<file path="config.mk">
export PLATFORM = ihp-sg13g2
export DESIGN_NAME = cache_mem_arbiter_flat
export DESIGN_NICKNAME = d
export VERILOG_FILES = /design/src/rtl/cache_mem_arbiter_pkg.sv /design/src/rtl/cache_mem_arbiter_if.sv /design/src/rtl/cache_mem_arbiter_watchdog.sv /design/src/rtl/cache_mem_arbiter.sv /design/src/flat_wrapper.sv
export SDC_FILE = /design/constraint.sdc
export NUM_CORES = 1
export LEC_CHECK = 0
export ABC_CLOCK_PERIOD_IN_PS = 1200
export BUFFER_PORTS_ARGS = -buffer_cell sg13g2_buf_4
export CORE_MARGIN = 20
export CORE_UTILIZATION = 32
export CTS_CLUSTER_DIAMETER = 60
export CTS_CLUSTER_SIZE = 8
export DETAILED_ROUTE_END_ITERATION = 10
export PLACE_DENSITY = 0.8
export SYNTH_ARGS = -nofsm -noshare
export SYNTH_HDL_FRONTEND = slang
export SYNTH_SLANG_ARGS = --single-unit
</file>
<file path="constraint.sdc">
create_clock -name CLK -period 1.2 [get_ports CLK]
set_input_delay 0.18 -clock CLK [delete_from_list [all_inputs] [get_ports CLK]]
set_output_delay 0.18 -clock CLK [all_outputs]
set_load 0.01 [all_outputs]
</file>
<file path="src/rtl/cache_mem_arbiter_pkg.sv">
// cache_mem_arbiter_pkg: shared word, RAM status and arbiter state types plus the watchdog fill word
// No ports; imported by the arbiter interface, top and watchdog.
package cache_mem_arbiter_pkg;
    typedef logic [31:0] word_t;
    typedef enum logic [1:0] {FREE = 2'd0, BUSY = 2'd1, ACCESS = 2'd2, ERROR = 2'd3} ramstate_t;
    typedef enum logic [1:0] {IDLE = 2'd0, IGNT = 2'd1, DGNT = 2'd2} arb_state_t;
    localparam word_t BAD_WORD = 32'hBAD1BAD1;
endpackage

</file>
<file path="src/rtl/cache_mem_arbiter_if.sv">
// cache_mem_arbiter_if: cache request channels and RAM port bundled for the arbiter
// slave  : arbiter side (takes iREN/iaddr, dREN/dWEN/daddr/dstore, ramload/ramstate; drives waits, loads, RAM strobes, err)
// master : environment side (caches + RAM model), directions mirrored
interface cache_mem_arbiter_if;
    import cache_mem_arbiter_pkg::*;
    logic iREN, iwait, dREN, dWEN, dwait, ramREN, ramWEN, err;
    word_t iaddr, iload, daddr, dstore, dload, ramaddr, ramstore, ramload;
    ramstate_t ramstate;
    modport slave(
        input iREN, iaddr, dREN, dWEN, daddr, dstore, ramload, ramstate,
        output iwait, iload, dwait, dload, ramREN, ramWEN, ramaddr, ramstore, err
    );
    modport master(
        output iREN, iaddr, dREN, dWEN, daddr, dstore, ramload, ramstate,
        input iwait, iload, dwait, dload, ramREN, ramWEN, ramaddr, ramstore, err
    );
endinterface

</file>
<file path="src/rtl/cache_mem_arbiter_watchdog.sv">
// cache_mem_arbiter_watchdog: counts stalled grant cycles and flags the one that must be force-completed
// CLK/RST : clock, sync active-high reset
// run     : grant cycle with a live request and no ACCESS/ERROR
// clear   : arbiter idle, restart the count
// expire  : this stalled cycle is cycle TIMEOUT of the access
module cache_mem_arbiter_watchdog #(
    parameter int TIMEOUT = 64
) (
    input  logic CLK,
    input  logic RST,
    input  logic run,
    input  logic clear,
    output logic expire
);
    localparam int W = $clog2(TIMEOUT + 1);
    logic [W-1:0] wd_cnt;
    always_ff @(posedge CLK)
        wd_cnt <= (RST || clear) ? '0 : run ? wd_cnt + 1'b1 : wd_cnt;
    assign expire = run && wd_cnt == W'(TIMEOUT - 1);
endmodule

</file>
<file path="src/rtl/cache_mem_arbiter.sv">
// cache_mem_arbiter: shares one RAM port between I- and D-cache, data first with an instruction starvation cap
// CLK/RST : clock, sync active-high reset
// bus     : cache_mem_arbiter_if.slave -- cache channels in, waits/loads out, RAM strobes out, sticky err out
module cache_mem_arbiter
    import cache_mem_arbiter_pkg::*;
#(
    parameter int STARVE_MAX = 4,
    parameter int TIMEOUT = 64
) (
    input logic CLK,
    input logic RST,
    cache_mem_arbiter_if.slave bus
);
    localparam int SW = $clog2(STARVE_MAX + 1);
    arb_state_t state;
    logic [SW-1:0] starve_cnt;
    logic err_q, gi, gd, dpend, dgo, req, ok, expire, done;
    assign gi = state == IGNT;
    assign gd = state == DGNT;
    assign dpend = bus.dREN || bus.dWEN;
    // data wins unless instruction has already been passed over STARVE_MAX times in a row
    assign dgo = dpend && (!bus.iREN || starve_cnt < SW'(STARVE_MAX));
    assign req = gi ? bus.iREN : gd && dpend;
    assign ok = bus.ramstate == ACCESS || bus.ramstate == ERROR;
    assign done = req && (ok || expire);
    cache_mem_arbiter_watchdog #(.TIMEOUT(TIMEOUT)) u_wd (
        .CLK(CLK),
        .RST(RST),
        .run(req && !ok),
        .clear(state == IDLE),
        .expire(expire)
    );
    always_ff @(posedge CLK)
        if (RST) begin
            state <= IDLE;
            starve_cnt <= '0;
            err_q <= 1'b0;
        end else begin
            if (state == IDLE) begin
                state <= dgo ? DGNT : bus.iREN ? IGNT : IDLE;
                // dgo with iREN implies starve_cnt < STARVE_MAX, so the increment saturates there
                starve_cnt <= (bus.iREN && dgo) ? starve_cnt + 1'b1 : '0;
            end else if (done || !req)
                state <= IDLE;
            if (done && (bus.ramstate == ERROR || !ok))
                err_q <= 1'b1;
        end
    assign bus.ramREN = gi ? bus.iREN : gd && bus.dREN && !bus.dWEN;
    assign bus.ramWEN = gd && bus.dWEN;
    assign bus.ramaddr = gi ? bus.iaddr : gd ? bus.daddr : '0;
    assign bus.ramstore = gd ? bus.dstore : '0;
    assign bus.iwait = !(gi && done);
    assign bus.dwait = !(gd && done);
    assign bus.iload = (gi && done) ? (ok ? bus.ramload : BAD_WORD) : '0;
    assign bus.dload = (gd && done) ? (ok ? bus.ramload : BAD_WORD) : '0;
    assign bus.err = err_q;
endmodule
</file>
<file path="src/flat_wrapper.sv">
// flat-port wrapper written by rule: the top's interface ports become plain ports
module cache_mem_arbiter_flat import cache_mem_arbiter_pkg::*;
#(
    parameter int STARVE_MAX = 4,
    parameter int TIMEOUT = 64
)
  (CLK, RST, bus_iREN, bus_iaddr, bus_dREN, bus_dWEN, bus_daddr, bus_dstore, bus_ramload, bus_ramstate, bus_iwait, bus_iload, bus_dwait, bus_dload, bus_ramREN, bus_ramWEN, bus_ramaddr, bus_ramstore, bus_err);
  cache_mem_arbiter_if bus_i ();
  input logic CLK;
  input logic RST;
  input wire logic [$bits(bus_i.iREN)-1:0] bus_iREN;
  input wire logic [$bits(bus_i.iaddr)-1:0] bus_iaddr;
  input wire logic [$bits(bus_i.dREN)-1:0] bus_dREN;
  input wire logic [$bits(bus_i.dWEN)-1:0] bus_dWEN;
  input wire logic [$bits(bus_i.daddr)-1:0] bus_daddr;
  input wire logic [$bits(bus_i.dstore)-1:0] bus_dstore;
  input wire logic [$bits(bus_i.ramload)-1:0] bus_ramload;
  input wire logic [$bits(bus_i.ramstate)-1:0] bus_ramstate;
  output wire logic [$bits(bus_i.iwait)-1:0] bus_iwait;
  output wire logic [$bits(bus_i.iload)-1:0] bus_iload;
  output wire logic [$bits(bus_i.dwait)-1:0] bus_dwait;
  output wire logic [$bits(bus_i.dload)-1:0] bus_dload;
  output wire logic [$bits(bus_i.ramREN)-1:0] bus_ramREN;
  output wire logic [$bits(bus_i.ramWEN)-1:0] bus_ramWEN;
  output wire logic [$bits(bus_i.ramaddr)-1:0] bus_ramaddr;
  output wire logic [$bits(bus_i.ramstore)-1:0] bus_ramstore;
  output wire logic [$bits(bus_i.err)-1:0] bus_err;
  assign bus_i.iREN = bus_iREN;
  assign bus_i.iaddr = bus_iaddr;
  assign bus_i.dREN = bus_dREN;
  assign bus_i.dWEN = bus_dWEN;
  assign bus_i.daddr = bus_daddr;
  assign bus_i.dstore = bus_dstore;
  assign bus_i.ramload = bus_ramload;
  assign bus_i.ramstate = bus_ramstate;
  assign bus_iwait = bus_i.iwait;
  assign bus_iload = bus_i.iload;
  assign bus_dwait = bus_i.dwait;
  assign bus_dload = bus_i.dload;
  assign bus_ramREN = bus_i.ramREN;
  assign bus_ramWEN = bus_i.ramWEN;
  assign bus_ramaddr = bus_i.ramaddr;
  assign bus_ramstore = bus_i.ramstore;
  assign bus_err = bus_i.err;
  cache_mem_arbiter #(.STARVE_MAX(STARVE_MAX), .TIMEOUT(TIMEOUT)) u_core (.CLK(CLK), .RST(RST), .bus(bus_i));
endmodule
</file>
[After elaboration in Yosys (flattened, before gate mapping)]
Index checks and enable logic that the tools add are counted.
Operators by class
  $add $sub $neg: 2
  multipliers: 0
  divide/modulo/power cells: 0
  magnitude comparators: 1
  equal/unequal tests: 5
  shifts and indexed selects: 0
  muxes and demuxes: 13
  bitwise logic cells: 0
  reduce and logical (&&, ||, !) cells: 27
Operators with widths (count)
  $mux 32: 6
  $logic_and 1x1->1: 12
  $add 7x1->7 const B: 1
  $eq 7x6->1 const B: 1
  $logic_or 1x1->1: 7
  $eq 2x2->1 const B: 3
  $logic_not 1->1: 6
  $mux 2: 3
  $add 3x1->3 const B: 1
  $lt 3x3->1 const B: 1
  $mux 1: 3
  $mux 3: 1
  $eq 2x1->1 const B: 1
  $logic_not 2->1: 1
  $reduce_bool 2->1: 1
Word-level totals
  bits in registers: 13
  latch bits: 0
  memory bits (writable): 0
  memory bits (read-only): 0
  input bits: 135
  output and inout bits: 133
  logic and storage cells: 52
  memories kept: 0

[Logic depth before layout (Yosys ltp)]
Gate-level depths: netlist (run 1).
  word-level depth: 10
  mapped depth: 6
  mapped depth without buffers: 4

[By module]
A second synthesis (run 1) with hierarchy kept.
Second synthesis, totals
  cell total of the unflattened synthesis: 297
  area total of the unflattened synthesis: 3019.8 µm²
Modules (own cells, without submodules)
  cache_mem_arbiter: instances 1, cells each 262, area each 2404.7 µm², seq. area each 293.9 µm²
  cache_mem_arbiter_watchdog: instances 1, cells each 35, area each 615.1 µm², seq. area each 342.9 µm²

[Worst setup path after synthesis (run 1)]
Ideal clock, no wire load.
  path type: register to output
  start point: reg u_core.u_wd.wd_cnt[1]
  end point: out bus_iload[27]
  arrival time: 1.080 ns
  data required time: 1.020 ns
  slack: -0.060 ns
  cell stages (with the launch flop): 6
  buffers on the path: 1
  path through: dfrbpq_1 > nand4_1 > nor4_2 > buf_8 > a21oi_1 > nor2_1
On the way
  longest elaborated chain between the ends: 6
RTL lines
  from (decl): RTL line cache_mem_arbiter_watchdog.sv:16  | logic [W-1:0] wd_cnt;
  from (signal assigned): RTL line cache_mem_arbiter_watchdog.sv:18  | wd_cnt <= (RST || clear) ? '0 : run ? wd_cnt + 1'b1 : wd_cnt;
  $eq 7x6->1: RTL line cache_mem_arbiter_watchdog.sv:19  | assign expire = run && wd_cnt == W'(TIMEOUT - 1);
  $logic_and 1x1->1: RTL line cache_mem_arbiter_watchdog.sv:19
  $logic_or 1x1->1: RTL line cache_mem_arbiter.sv:25  | assign done = req && (ok || expire);
  $logic_and 1x1->1: RTL line cache_mem_arbiter.sv:25
  $logic_and 1x1->1: RTL line cache_mem_arbiter.sv:54  | assign bus.iload = (gi && done) ? (ok ? bus.ramload : BAD_WORD) : '0;
  $mux 32: RTL line cache_mem_arbiter.sv:54
  to (decl): RTL line flat_wrapper.sv:20  | output wire logic [$bits(bus_i.iload)-1:0] bus_iload;
Every way passes these cells.

[Worst setup path after layout (run 1)]
  start point: reg u_core.u_wd.wd_cnt[3]
  end point: out bus_dload[27]
On the way
  longest elaborated chain between the ends: 6
RTL lines
  $eq 7x6->1: RTL line cache_mem_arbiter_watchdog.sv:19
  $logic_and 1x1->1: RTL line cache_mem_arbiter_watchdog.sv:19
  $logic_or 1x1->1: RTL line cache_mem_arbiter.sv:25
  $logic_and 1x1->1: RTL line cache_mem_arbiter.sv:25
  $logic_and 1x1->1: RTL line cache_mem_arbiter.sv:55  | assign bus.dload = (gd && done) ? (ok ? bus.ramload : BAD_WORD) : '0;
  $mux 32: RTL line cache_mem_arbiter.sv:55
  to (decl): RTL line flat_wrapper.sv:22  | output wire logic [$bits(bus_i.dload)-1:0] bus_dload;
Every way passes these cells.

==> impl_metrics.tcl, run 1 <==
set metrics [dict create \
    run_status "finished, violations left" \
    violations "setup timing" \
    hold_class "primary input to flop" \
    tightest_slew_ns 0.302 \
    grt_use_total 0.137 \
    io_buffers 267 \
    timing.final.crit_period_ns 1.45 \
    synth_area_um2 3200 \
    start_util 0.340 \
    num-fill-cells 124 \
    cp-end-kind "output port" \
    drv_fanout 0 \
    die_area_um2 19600 \
    grt_max_degree 9 \
    synth_top_cell_by_area "dfrbpq_1" \
    fin_nets 772 \
    synth.yosys.warnings 1 \
    dpl.hpwl_um 18400 \
    cp_num_buf_inv 3 \
    cts_sinks 13 \
    critPathMaxStageDelay_ns 0.21 \
    clockBufferDepth 2 \
    cap_violations 0 \
    finalCritPeriodShare 1.20 \
    hold_viol_final 0 \
    routed_wl_um 26800 \
    cpLargestDelayFamily "simple AND/OR/NAND/NOR gates" \
    htreeDepth 1 \
    netlist_top_cells_count "nor2_1, inv_1, a22oi_1, and2_1, a21oi_1" \
    dpl.cell_count 615 \
    grt_overflow 0 \
    path_cells "nand4_1, nor4_2, buf_8, buf_16, a21oi_2, nor2_2, buf_4" \
    max_freq_ghz 0.692 \
    cts_made_buffers 3 \
    root_buffer "buf_4" \
    p_leak_nw 198 \
    vias 4094 \
    drive_gt1_frac 0.640 \
    post-route-util 0.959 \
    ios 268 \
    wl_per_cell_um 42.2 \
    drt_first_pass_iters 4 \
    fin_cells 636 \
    placed_cell_area_um2 7510 \
    clock_latency_ns 0.18 \
    num_tap_cells 0 \
    netlist_top_cells_area "dfrbpq_1, nor2_1, a22oi_1" \
    slowest_stage "dfrbpq_1" \
    globalplace.congestion 0.709 \
    place_ws_ns -0.00421 \
    slew_headroom 0.880 \
    grt_pass1_wl_um 28400 \
    path_class "flop to output port" \
    drt-initial-drc-count 531 \
    drtAntennaViolNets 0 \
    rsz0062_at_grt "yes" \
    yosys.cell_types.count 26 \
    pwr_density_cell_nw_per_um2 223 \
    drcViolationCount 0 \
    cts_tree "done" \
    setup-violations-final 94 \
    netlist_instances 311 \
    cts_hold_buf 0 \
    critPathLaunchType "flop" \
    area_delta_synth_final_pct 183 \
    layout_setup_ws_ns -0.246 \
    avgSynthCellArea_um2 10.3 \
    coreArea_um2 9430 \
    path_max_fanout 8 \
    first_global_vias 3161 \
    die_y_um 140 \
    total_power_mw 2.02 \
    antenna_found_initial 0 \
    synth_seq_area_share 0.199 \
    synth.most_common_cell "nor2_1" \
    arrival_ns 1.27 \
    slew_viol_final 0 \
    ys_seq_elements 13 \
    worst_ep_required_time_ns 1.02 \
    num_rows 25 \
    fin_area_um2 9050 \
    final.setup_skew_ns 0.00717 \
    num_antenna_cells 0 \
    die_w_um 140 \
    ys.flop_type "dfrbpq_1" \
    yosysTopAreaCellShare 0.199 \
    vias_per_cell 6.44 \
    clk_pin_slew_ns 0.06 \
    vdd_drop_max_uv 7560 \
]
## layout by cell type, fill, tap and decap left out, types with 17 or more instances in the layout
cell type	n
buf_4	226
a22oi_1	33
buf_1	23
inv_1	39
a21oi_2	17
buf_8	66
nor2_2	60
nand2_1	20
and2_1	31
## final timing paths
kind | start | to | slack (ns) | depth (start not counted)
worst min-delay path | RST | u_core.bus.err | 0.16 | 2
worst max-delay path | u_core.u_wd.wd_cnt[3] | bus_dload[27] | -0.25 | 7
worst min register to register | u_core.starve_cnt[1] | u_core.starve_cnt[1] | 0.34 | 2
worst max register to register | u_core.state[0] | u_core.u_wd.wd_cnt[4] | 0 | 5
## sequential cells by signal, summed over array words and instances, names as in the netlist
| register | flops |
|---|---|
| u_core.bus.err | 1 |
| u_core.starve_cnt | 3 |
| u_core.state | 2 |
| u_core.u_wd.wd_cnt | 7 |
## timing repair
item                       4_1_cts  5_1_grt
pin swaps                       14       28
setup endpoints to repair      119      123
setup buffers                    5       12
gates cloned                     0        0
gates resized for setup         73      116
## logic make-up (layout without fill, tap and decap cells)
family,Yosys count,after routing,share of synthesized area
AND/OR/NAND/NOR,156,156,0.412
multiplexers,1,1,0.00566
flip-flops,13,13,0.199
buffers and inverters,64,377,0.148
other,1,13,0.00227
AO/OA/AOI/OAI,76,76,0.234
## report_power, final
part	switching, mW	internal, mW
combinational	0.497	0.722
clock	0.104	0.0951
sequential	0.00590	0.596
## stage by stage
step / TNS (ns) / hold WS [ns]
2_1_floorplan: -0.618 / 0.233
3_3_place_gp: 0 / 0.307
3_5_place_dp: -0.00421 / 0.317
4_1_cts: -3.39 / 0.162
5_1_grt: -13.19 / 0.171
6_report: -8.44 / 0.164
## layout make-up
type / instances / area, µm² / area share
Inverter: 39 / 214 / 0.0237
Multi-Input combinational cell: 233 / 2420 / 0.267
Clock inverter: 1 / 5.44 / 0.000601
Sequential cell: 13 / 644 / 0.0712
Timing Repair Buffer: 334 / 5630 / 0.622
Clock buffer: 3 / 43.5 / 0.00481
Tie cell: 13 / 94.3 / 0.0104
## per-layer routing
layer | up-vias | wire, µm | global-route usage
Metal5 | - | 19 | 0
Metal4 | 4 | 2550 | 0.00215
Metal3 | 364 | 11000 | 0.214
Metal2 | 2062 | 13300 | 0.348
Metal1 | 1664 | - | -
Note: power is estimated with default switching activity, not from simulation.
==> inputs of run 2 (changes only) <==
--- a/config.mk
+++ b/config.mk
@@ -6,13 +6,13 @@
 export NUM_CORES = 1
 export LEC_CHECK = 0
 export ABC_CLOCK_PERIOD_IN_PS = 1200
-export BUFFER_PORTS_ARGS = -buffer_cell sg13g2_buf_4
 export CORE_MARGIN = 20
-export CORE_UTILIZATION = 32
+export CORE_UTILIZATION = 31
 export CTS_CLUSTER_DIAMETER = 60
 export CTS_CLUSTER_SIZE = 8
 export DETAILED_ROUTE_END_ITERATION = 10
-export PLACE_DENSITY = 0.8
+export DONT_BUFFER_PORTS = 1
+export GPL_ROUTABILITY_DRIVEN = 0
 export SYNTH_ARGS = -nofsm -noshare
 export SYNTH_HDL_FRONTEND = slang
 export SYNTH_SLANG_ARGS = --single-unit
==> run 2 against run 1 <==
  * Sequential power about the same
  * Core utilization is 54 points lower
  * Setup slack improved by 0.11 ns
  * Clock power shrank 6%
  * The flow still finishes with violations (setup timing)
  * Combinational power fell by 59%
  * Largest power group is now sequential cells
  * Die area increased by 2.3%
==> impl_metrics.tcl, run 2 (same netlist as run 1, synthesis figures left out) <==
set metrics [dict create \
    largest_register "u_core.u_wd.wd_cnt" \
    clockBufferDepth 2 \
    holdCritStartpoint "RST" \
    layout_setup_ws_ns -0.132 \
    first_global_vias 2037 \
    cap_violations 0 \
    drtAntennaViolNets 0 \
    cp-end-kind "output port" \
    timing.final.crit_period_ns 1.33 \
    clock_latency_ns 0.17 \
    drcViolationCount 0 \
    wl_metal3_um 6270 \
    route.metal4.wl_um 699 \
    grt_util_metal3 0.123 \
    htreeDepth 1 \
    critPathLaunchType "flop" \
    io_buffers 0 \
    rsz0062_at_grt "yes" \
    run_status "finished, violations left" \
    antenna_found_initial 0 \
    dpl.hpwl_um 12200 \
    metal2_usage 0.215 \
    mostFrequentLayoutCell "nor2_2" \
    coreArea_um2 9950 \
    wl_per_cell_um 39.7 \
    p_int_mw 0.911 \
    final.setup_skew_ns 0.00270 \
    power.switching_mw 0.373 \
    tightest_slew_ns 0.217 \
    num_antenna_cells 0 \
    crit_top_cell "buf_2" \
    ios 268 \
    setup-violations-final 36 \
    grt_pass1_wl_um 17800 \
    final_cell_mix "nor2_2, a22oi_1, inv_1, and2_1, nand2_1" \
    cts_sinks 13 \
    drt-initial-drc-count 126 \
    slew_headroom 0.913 \
    fin_cells 355 \
    r2r-start "u_core.state[1]" \
    largest_reg_flops 7 \
    violations "setup timing" \
    hold_viol_final 0 \
    hold_path_depth 1 \
    max_freq_ghz 0.751 \
    vias 2376 \
    multi_input_area_um2 2370 \
    clk_pin_slew_ns 0.05 \
    drt-metal2-wl_um 7090 \
    reg.largest.list "u_core.u_wd.wd_cnt: 7 flops, u_core.starve_cnt: 3 flops, u_core.state: 2 flops" \
    place_ws_ns -0.00449 \
    worst_ep_required_time_ns 1.02 \
    finalCritPeriodShare 1.11 \
    drv_fanout 0 \
    cts_tree "done" \
    reg2reg_depth 7 \
    whs_ns 0.0542 \
    p_leak_nw 387 \
    dpl.cell_count 337 \
    grt_max_degree 42 \
    fin_nets 491 \
    path_max_fanout 8 \
    regToRegSetupSlack_ns 0.08 \
    critPathMaxStageDelay_ns 0.20 \
    pwr-share-comb 0.387 \
    root_buffer "buf_4" \
    routed_wl_um 14100 \
    pwr-share-clk 0.146 \
    num-fill-cells 641 \
    path_cells "nand4_1, buf_2, nor4_2, buf_2, buf_8, a21oi_2, nor2_2" \
    grt_overflow 0 \
    vdd_drop_max_uv 4200 \
    hold_class "primary input to flop" \
    sw_frac_of_total 0.291 \
    min_to "u_core.starve_cnt[2]" \
    total_power_mw 1.28 \
    die_w_um 142 \
    num_tap_cells 0 \
    vias_per_cell 6.69 \
    area_delta_synth_final_pct 28.9 \
    power_frac_seq 0.467 \
    busiest_layer "Metal2" \
    grt_use_total 0.0823 \
    layout.area.seq_um2 644 \
    slowest_stage "dfrbpq_2" \
    drt_first_pass_iters 4 \
    start_util 0.322 \
    cts_hold_buf 0 \
    arrival_ns 1.15 \
    r2r_end "u_core.u_wd.wd_cnt[2]" \
    path_class "flop to output port" \
    cts_made_buffers 3 \
    grt.metal4_usage 0.00260 \
    slew_viol_final 0 \
    drive_gt1_frac 0.363 \
    fin_area_um2 4130 \
    pwr_density_cell_nw_per_um2 311 \
    die_area_um2 20100 \
    die_y_um 142 \
    num_rows 26 \
    placed_cell_area_um2 3520 \
]
[run 2: cell types whose count changed in the layout (fill, tap and decap cells not counted), sizes merged]
cell | before | now
buf | 337 | 56
[run 2: repair_timing]
action                                  in CTS  in global routing
setup buffers                                6                 10
endpoints found under the setup margin      87                 95
pin swaps                                   16                 13
gates resized for setup                     67                 31
[run 2: area by class of cell]
cell class              instances  area share
multi-input cells             233       0.574
tie cells                      13      0.0228
flip-flops and latches         13       0.156
inverters                      39      0.0558
clock inverters                 1     0.00132
repair buffers                 53       0.180
clock buffers                   3      0.0105
[run 2: worst max path at each step]
stage	slack, ns	cells after the start	from	end
2_1_floorplan	-0.04	5	u_core.u_wd.wd_cnt[0]	bus_dload[31]
5_1_grt	-0.20	6	u_core.u_wd.wd_cnt[2]	bus_dload[6]
3_3_place_gp	0.05	6	u_core.state[1]	bus_ramaddr[17]
3_5_place_dp	-0.004	5	u_core.u_wd.wd_cnt[3]	bus_iload[0]
6_report	-0.13	7	u_core.u_wd.wd_cnt[2]	bus_iload[12]
4_1_cts	-0.11	6	u_core.u_wd.wd_cnt[1]	bus_dload[13]
[run 2: through the flow]
step           TNS [ns]  utilization
2_1_floorplan    -0.618            -
3_3_place_gp          0        0.354
3_5_place_dp    -0.0114        0.354
4_1_cts           -3.55        0.388
5_1_grt           -6.77        0.415
6_report          -4.21        0.415
[run 2: per-layer routing]
layer   vias up  part of all wire
Metal3      114              0.44
Metal4        4             0.050
Metal5        -            0.0031
Metal1     1093                 -
Metal2     1165              0.50
[run 2: critical path, delay by kind of cell (launching register included)]
kind / cells / cell delay, ns
simple gates: 3 / 0.39
buf+inv: 3 / 0.33
flops: 1 / 0.20
compound gates: 1 / 0.05
[run 2: power groups by stage]
| stage | clock, mW | sequential [mW] | combinational (mW) |
|---|---|---|---|
| 5_1_grt | 0.205 | 0.599 | 0.531 |
| 3_5_place_dp | 0 | 0.608 | 0.381 |
| 2_1_floorplan | 0 | 0.609 | 0.283 |
| 6_report | 0.188 | 0.600 | 0.497 |
| 4_1_cts | 0.195 | 0.599 | 0.431 |
| 3_3_place_gp | 0 | 0.608 | 0.376 |
==> inputs of run 3 (changes only) <==
--- a/config.mk
+++ b/config.mk
@@ -8,6 +8,7 @@
 export ABC_CLOCK_PERIOD_IN_PS = 1200
 export CORE_MARGIN = 20
 export CORE_UTILIZATION = 31
+export CTS_BUF_LIST = sg13g2_buf_8
 export CTS_CLUSTER_DIAMETER = 60
 export CTS_CLUSTER_SIZE = 8
 export DETAILED_ROUTE_END_ITERATION = 10
==> constraint.sdc (replaced) <==
create_clock -name CLK -period 1.2 [get_ports CLK]
set_input_delay 0.18 -clock CLK [delete_from_list [all_inputs] [get_ports CLK]]
set_output_delay 0.18 -clock CLK [all_outputs]
set_load 0.1 [all_outputs]
==> run 3 against run 2 <==
  * The flow still finishes with violations (setup timing)
  * Sequential share of layout area is 8.7 points lower
  * Critical path depth stayed put
  * Setup slack worse by 0.12 ns
  * Clock-buffer cell count stayed put
  * Final cell count is 43% higher
  * Power is 130% higher
  * Global-route usage is 6.7 points higher
==> impl_metrics.tcl, run 3 (same netlist as run 1, synthesis figures left out) <==
set metrics [dict create \
    run_status "finished, violations left" \
    violations "setup timing" \
    clk_pin_slew_ns 0.03 \
    largest_register "u_core.u_wd.wd_cnt" \
    drt_first_pass_iters 5 \
    antenna_found_initial 0 \
    cts_made_buffers 3 \
    first_global_vias 3069 \
    wl_per_cell_um 57.0 \
    coreArea_um2 9950 \
    path_class "flop to output port" \
    vias_per_cell 7.66 \
    grt_max_degree 42 \
    die_y_um 142 \
    dpl.hpwl_um 18300 \
    drt-initial-drc-count 494 \
    regToRegSetupSlack_ns -0.23 \
    die_area_um2 20100 \
    cts_sinks 13 \
    whs_ns 0.104 \
    rsz0062_at_grt "yes" \
    timing.final.crit_period_ns 1.45 \
    slew_viol_final 0 \
    pwr_density_cell_nw_per_um2 320 \
    hold_viol_final 0 \
    setup-violations-final 140 \
    routed_wl_um 29000 \
    hold_class "primary input to flop" \
    layout.area.seq_um2 644 \
    vias 3899 \
    largest_reg_flops 7 \
    clock_latency_ns 0.13 \
    reg.largest.list "u_core.u_wd.wd_cnt: 7 flops, u_core.starve_cnt: 3 flops, u_core.state: 2 flops" \
    fin_nets 645 \
    htreeDepth 1 \
    drv_fanout 0 \
    num_antenna_cells 0 \
    arrival_ns 1.27 \
    multi_input_area_um2 2500 \
    critPathLaunchType "flop" \
    slew_headroom 0.887 \
    area_delta_synth_final_pct 193 \
    cts_hold_buf 0 \
    start_util 0.322 \
    clockBufferDepth 2 \
    io_buffers 0 \
    vdd_drop_max_uv 7850 \
    cap_violations 0 \
    grt_use_total 0.149 \
    p_leak_nw 250 \
    die_w_um 142 \
    grt_pass1_wl_um 30700 \
    layout_setup_ws_ns -0.250 \
    setup_tns_ns -15.17 \
    finalCritPeriodShare 1.21 \
    num-fill-cells 134 \
    drcViolationCount 0 \
    mostFrequentLayoutCell "buf_8" \
    hold_path_depth 1 \
    worst_ep_required_time_ns 1.02 \
    drive_gt1_frac 0.668 \
    tightest_slew_ns 0.283 \
    root_buffer "buf_8" \
    total_power_mw 3.01 \
    final_cell_mix "buf_8, buf_16, nor2_2, a22oi_1, and2_2" \
    max_freq_ghz 0.690 \
    cts_tree "done" \
    ios 268 \
    cp-end-kind "output port" \
    final.setup_skew_ns 0.00309 \
    num_rows 26 \
    dpl.cell_count 471 \
    fin_cells 509 \
    path_max_fanout 8 \
    drtAntennaViolNets 0 \
    num_tap_cells 0 \
    grt_overflow 0 \
    reg2reg_depth 7 \
]
-- run 3: cell types whose count changed in the layout (fill, tap and decap cells not counted), sizes merged --
cell,delta
buf,+154
-- run 3: through the flow --
step	instance area [µm²]	worst slack, ns	util
final	9390	-0.250	0.943
after detailed placement	7880	-0.136	0.791
after global placement	7870	-0.00785	0.791
after CTS	8340	-0.136	0.838
after floorplan	3690	-0.307	-
after global routing	9390	-0.280	0.943
-- run 3: path summary, 6_finish.rpt --
kind                                              end             startpoint
worst min-delay path             u_core.starve_cnt[2]                    RST
worst min register to register         u_core.bus.err         u_core.bus.err
worst max register to register  u_core.u_wd.wd_cnt[5]        u_core.state[1]
worst max-delay path                     bus_iload[9]  u_core.u_wd.wd_cnt[3]
-- run 3: worst max-delay path, stage by stage (launching register included) --
cell      delay [ns]
dfrbpq_1        0.19
nand4_1         0.18
nor4_2          0.23
buf_8           0.15
buf_16          0.08
a21oi_2         0.05
nor2_2          0.12
buf_8           0.14
-- run 3: cell type report --
type                            count  share of cell area
Clock inverter                      1            0.000580
Timing Repair Buffer              207               0.619
Clock buffer                        3             0.00754
Sequential cell                    13              0.0686
Tie cell                           13              0.0101
Inverter                           39              0.0276
Multi-Input combinational cell    233               0.266
-- run 3: power breakdown --
| part | switching, mW | internal, mW | total, mW |
|---|---|---|---|
| Combinational | 1.17 | 0.922 | 2.09 |
| Sequential | 0.0101 | 0.600 | 0.610 |
| Clock | 0.121 | 0.187 | 0.309 |
| Total | 1.30 | 1.71 | 3.01 |
-- run 3: what timing repair did --
action                     4_1_cts  5_1_grt
setup buffers                   13       24
setup endpoints to repair      117      110
pin swaps                       30       70
resized for setup               49       80
-- run 3: routing by layer --
metal   up-vias  wire [µm]  part of all wire  global-route usage
Metal1     1404          -                 -                   -
Metal5        -        418             0.014                   0
Metal3      559      10900              0.38               0.193
Metal4       40       5020              0.17              0.0298
Metal2     1896      12600              0.44               0.407
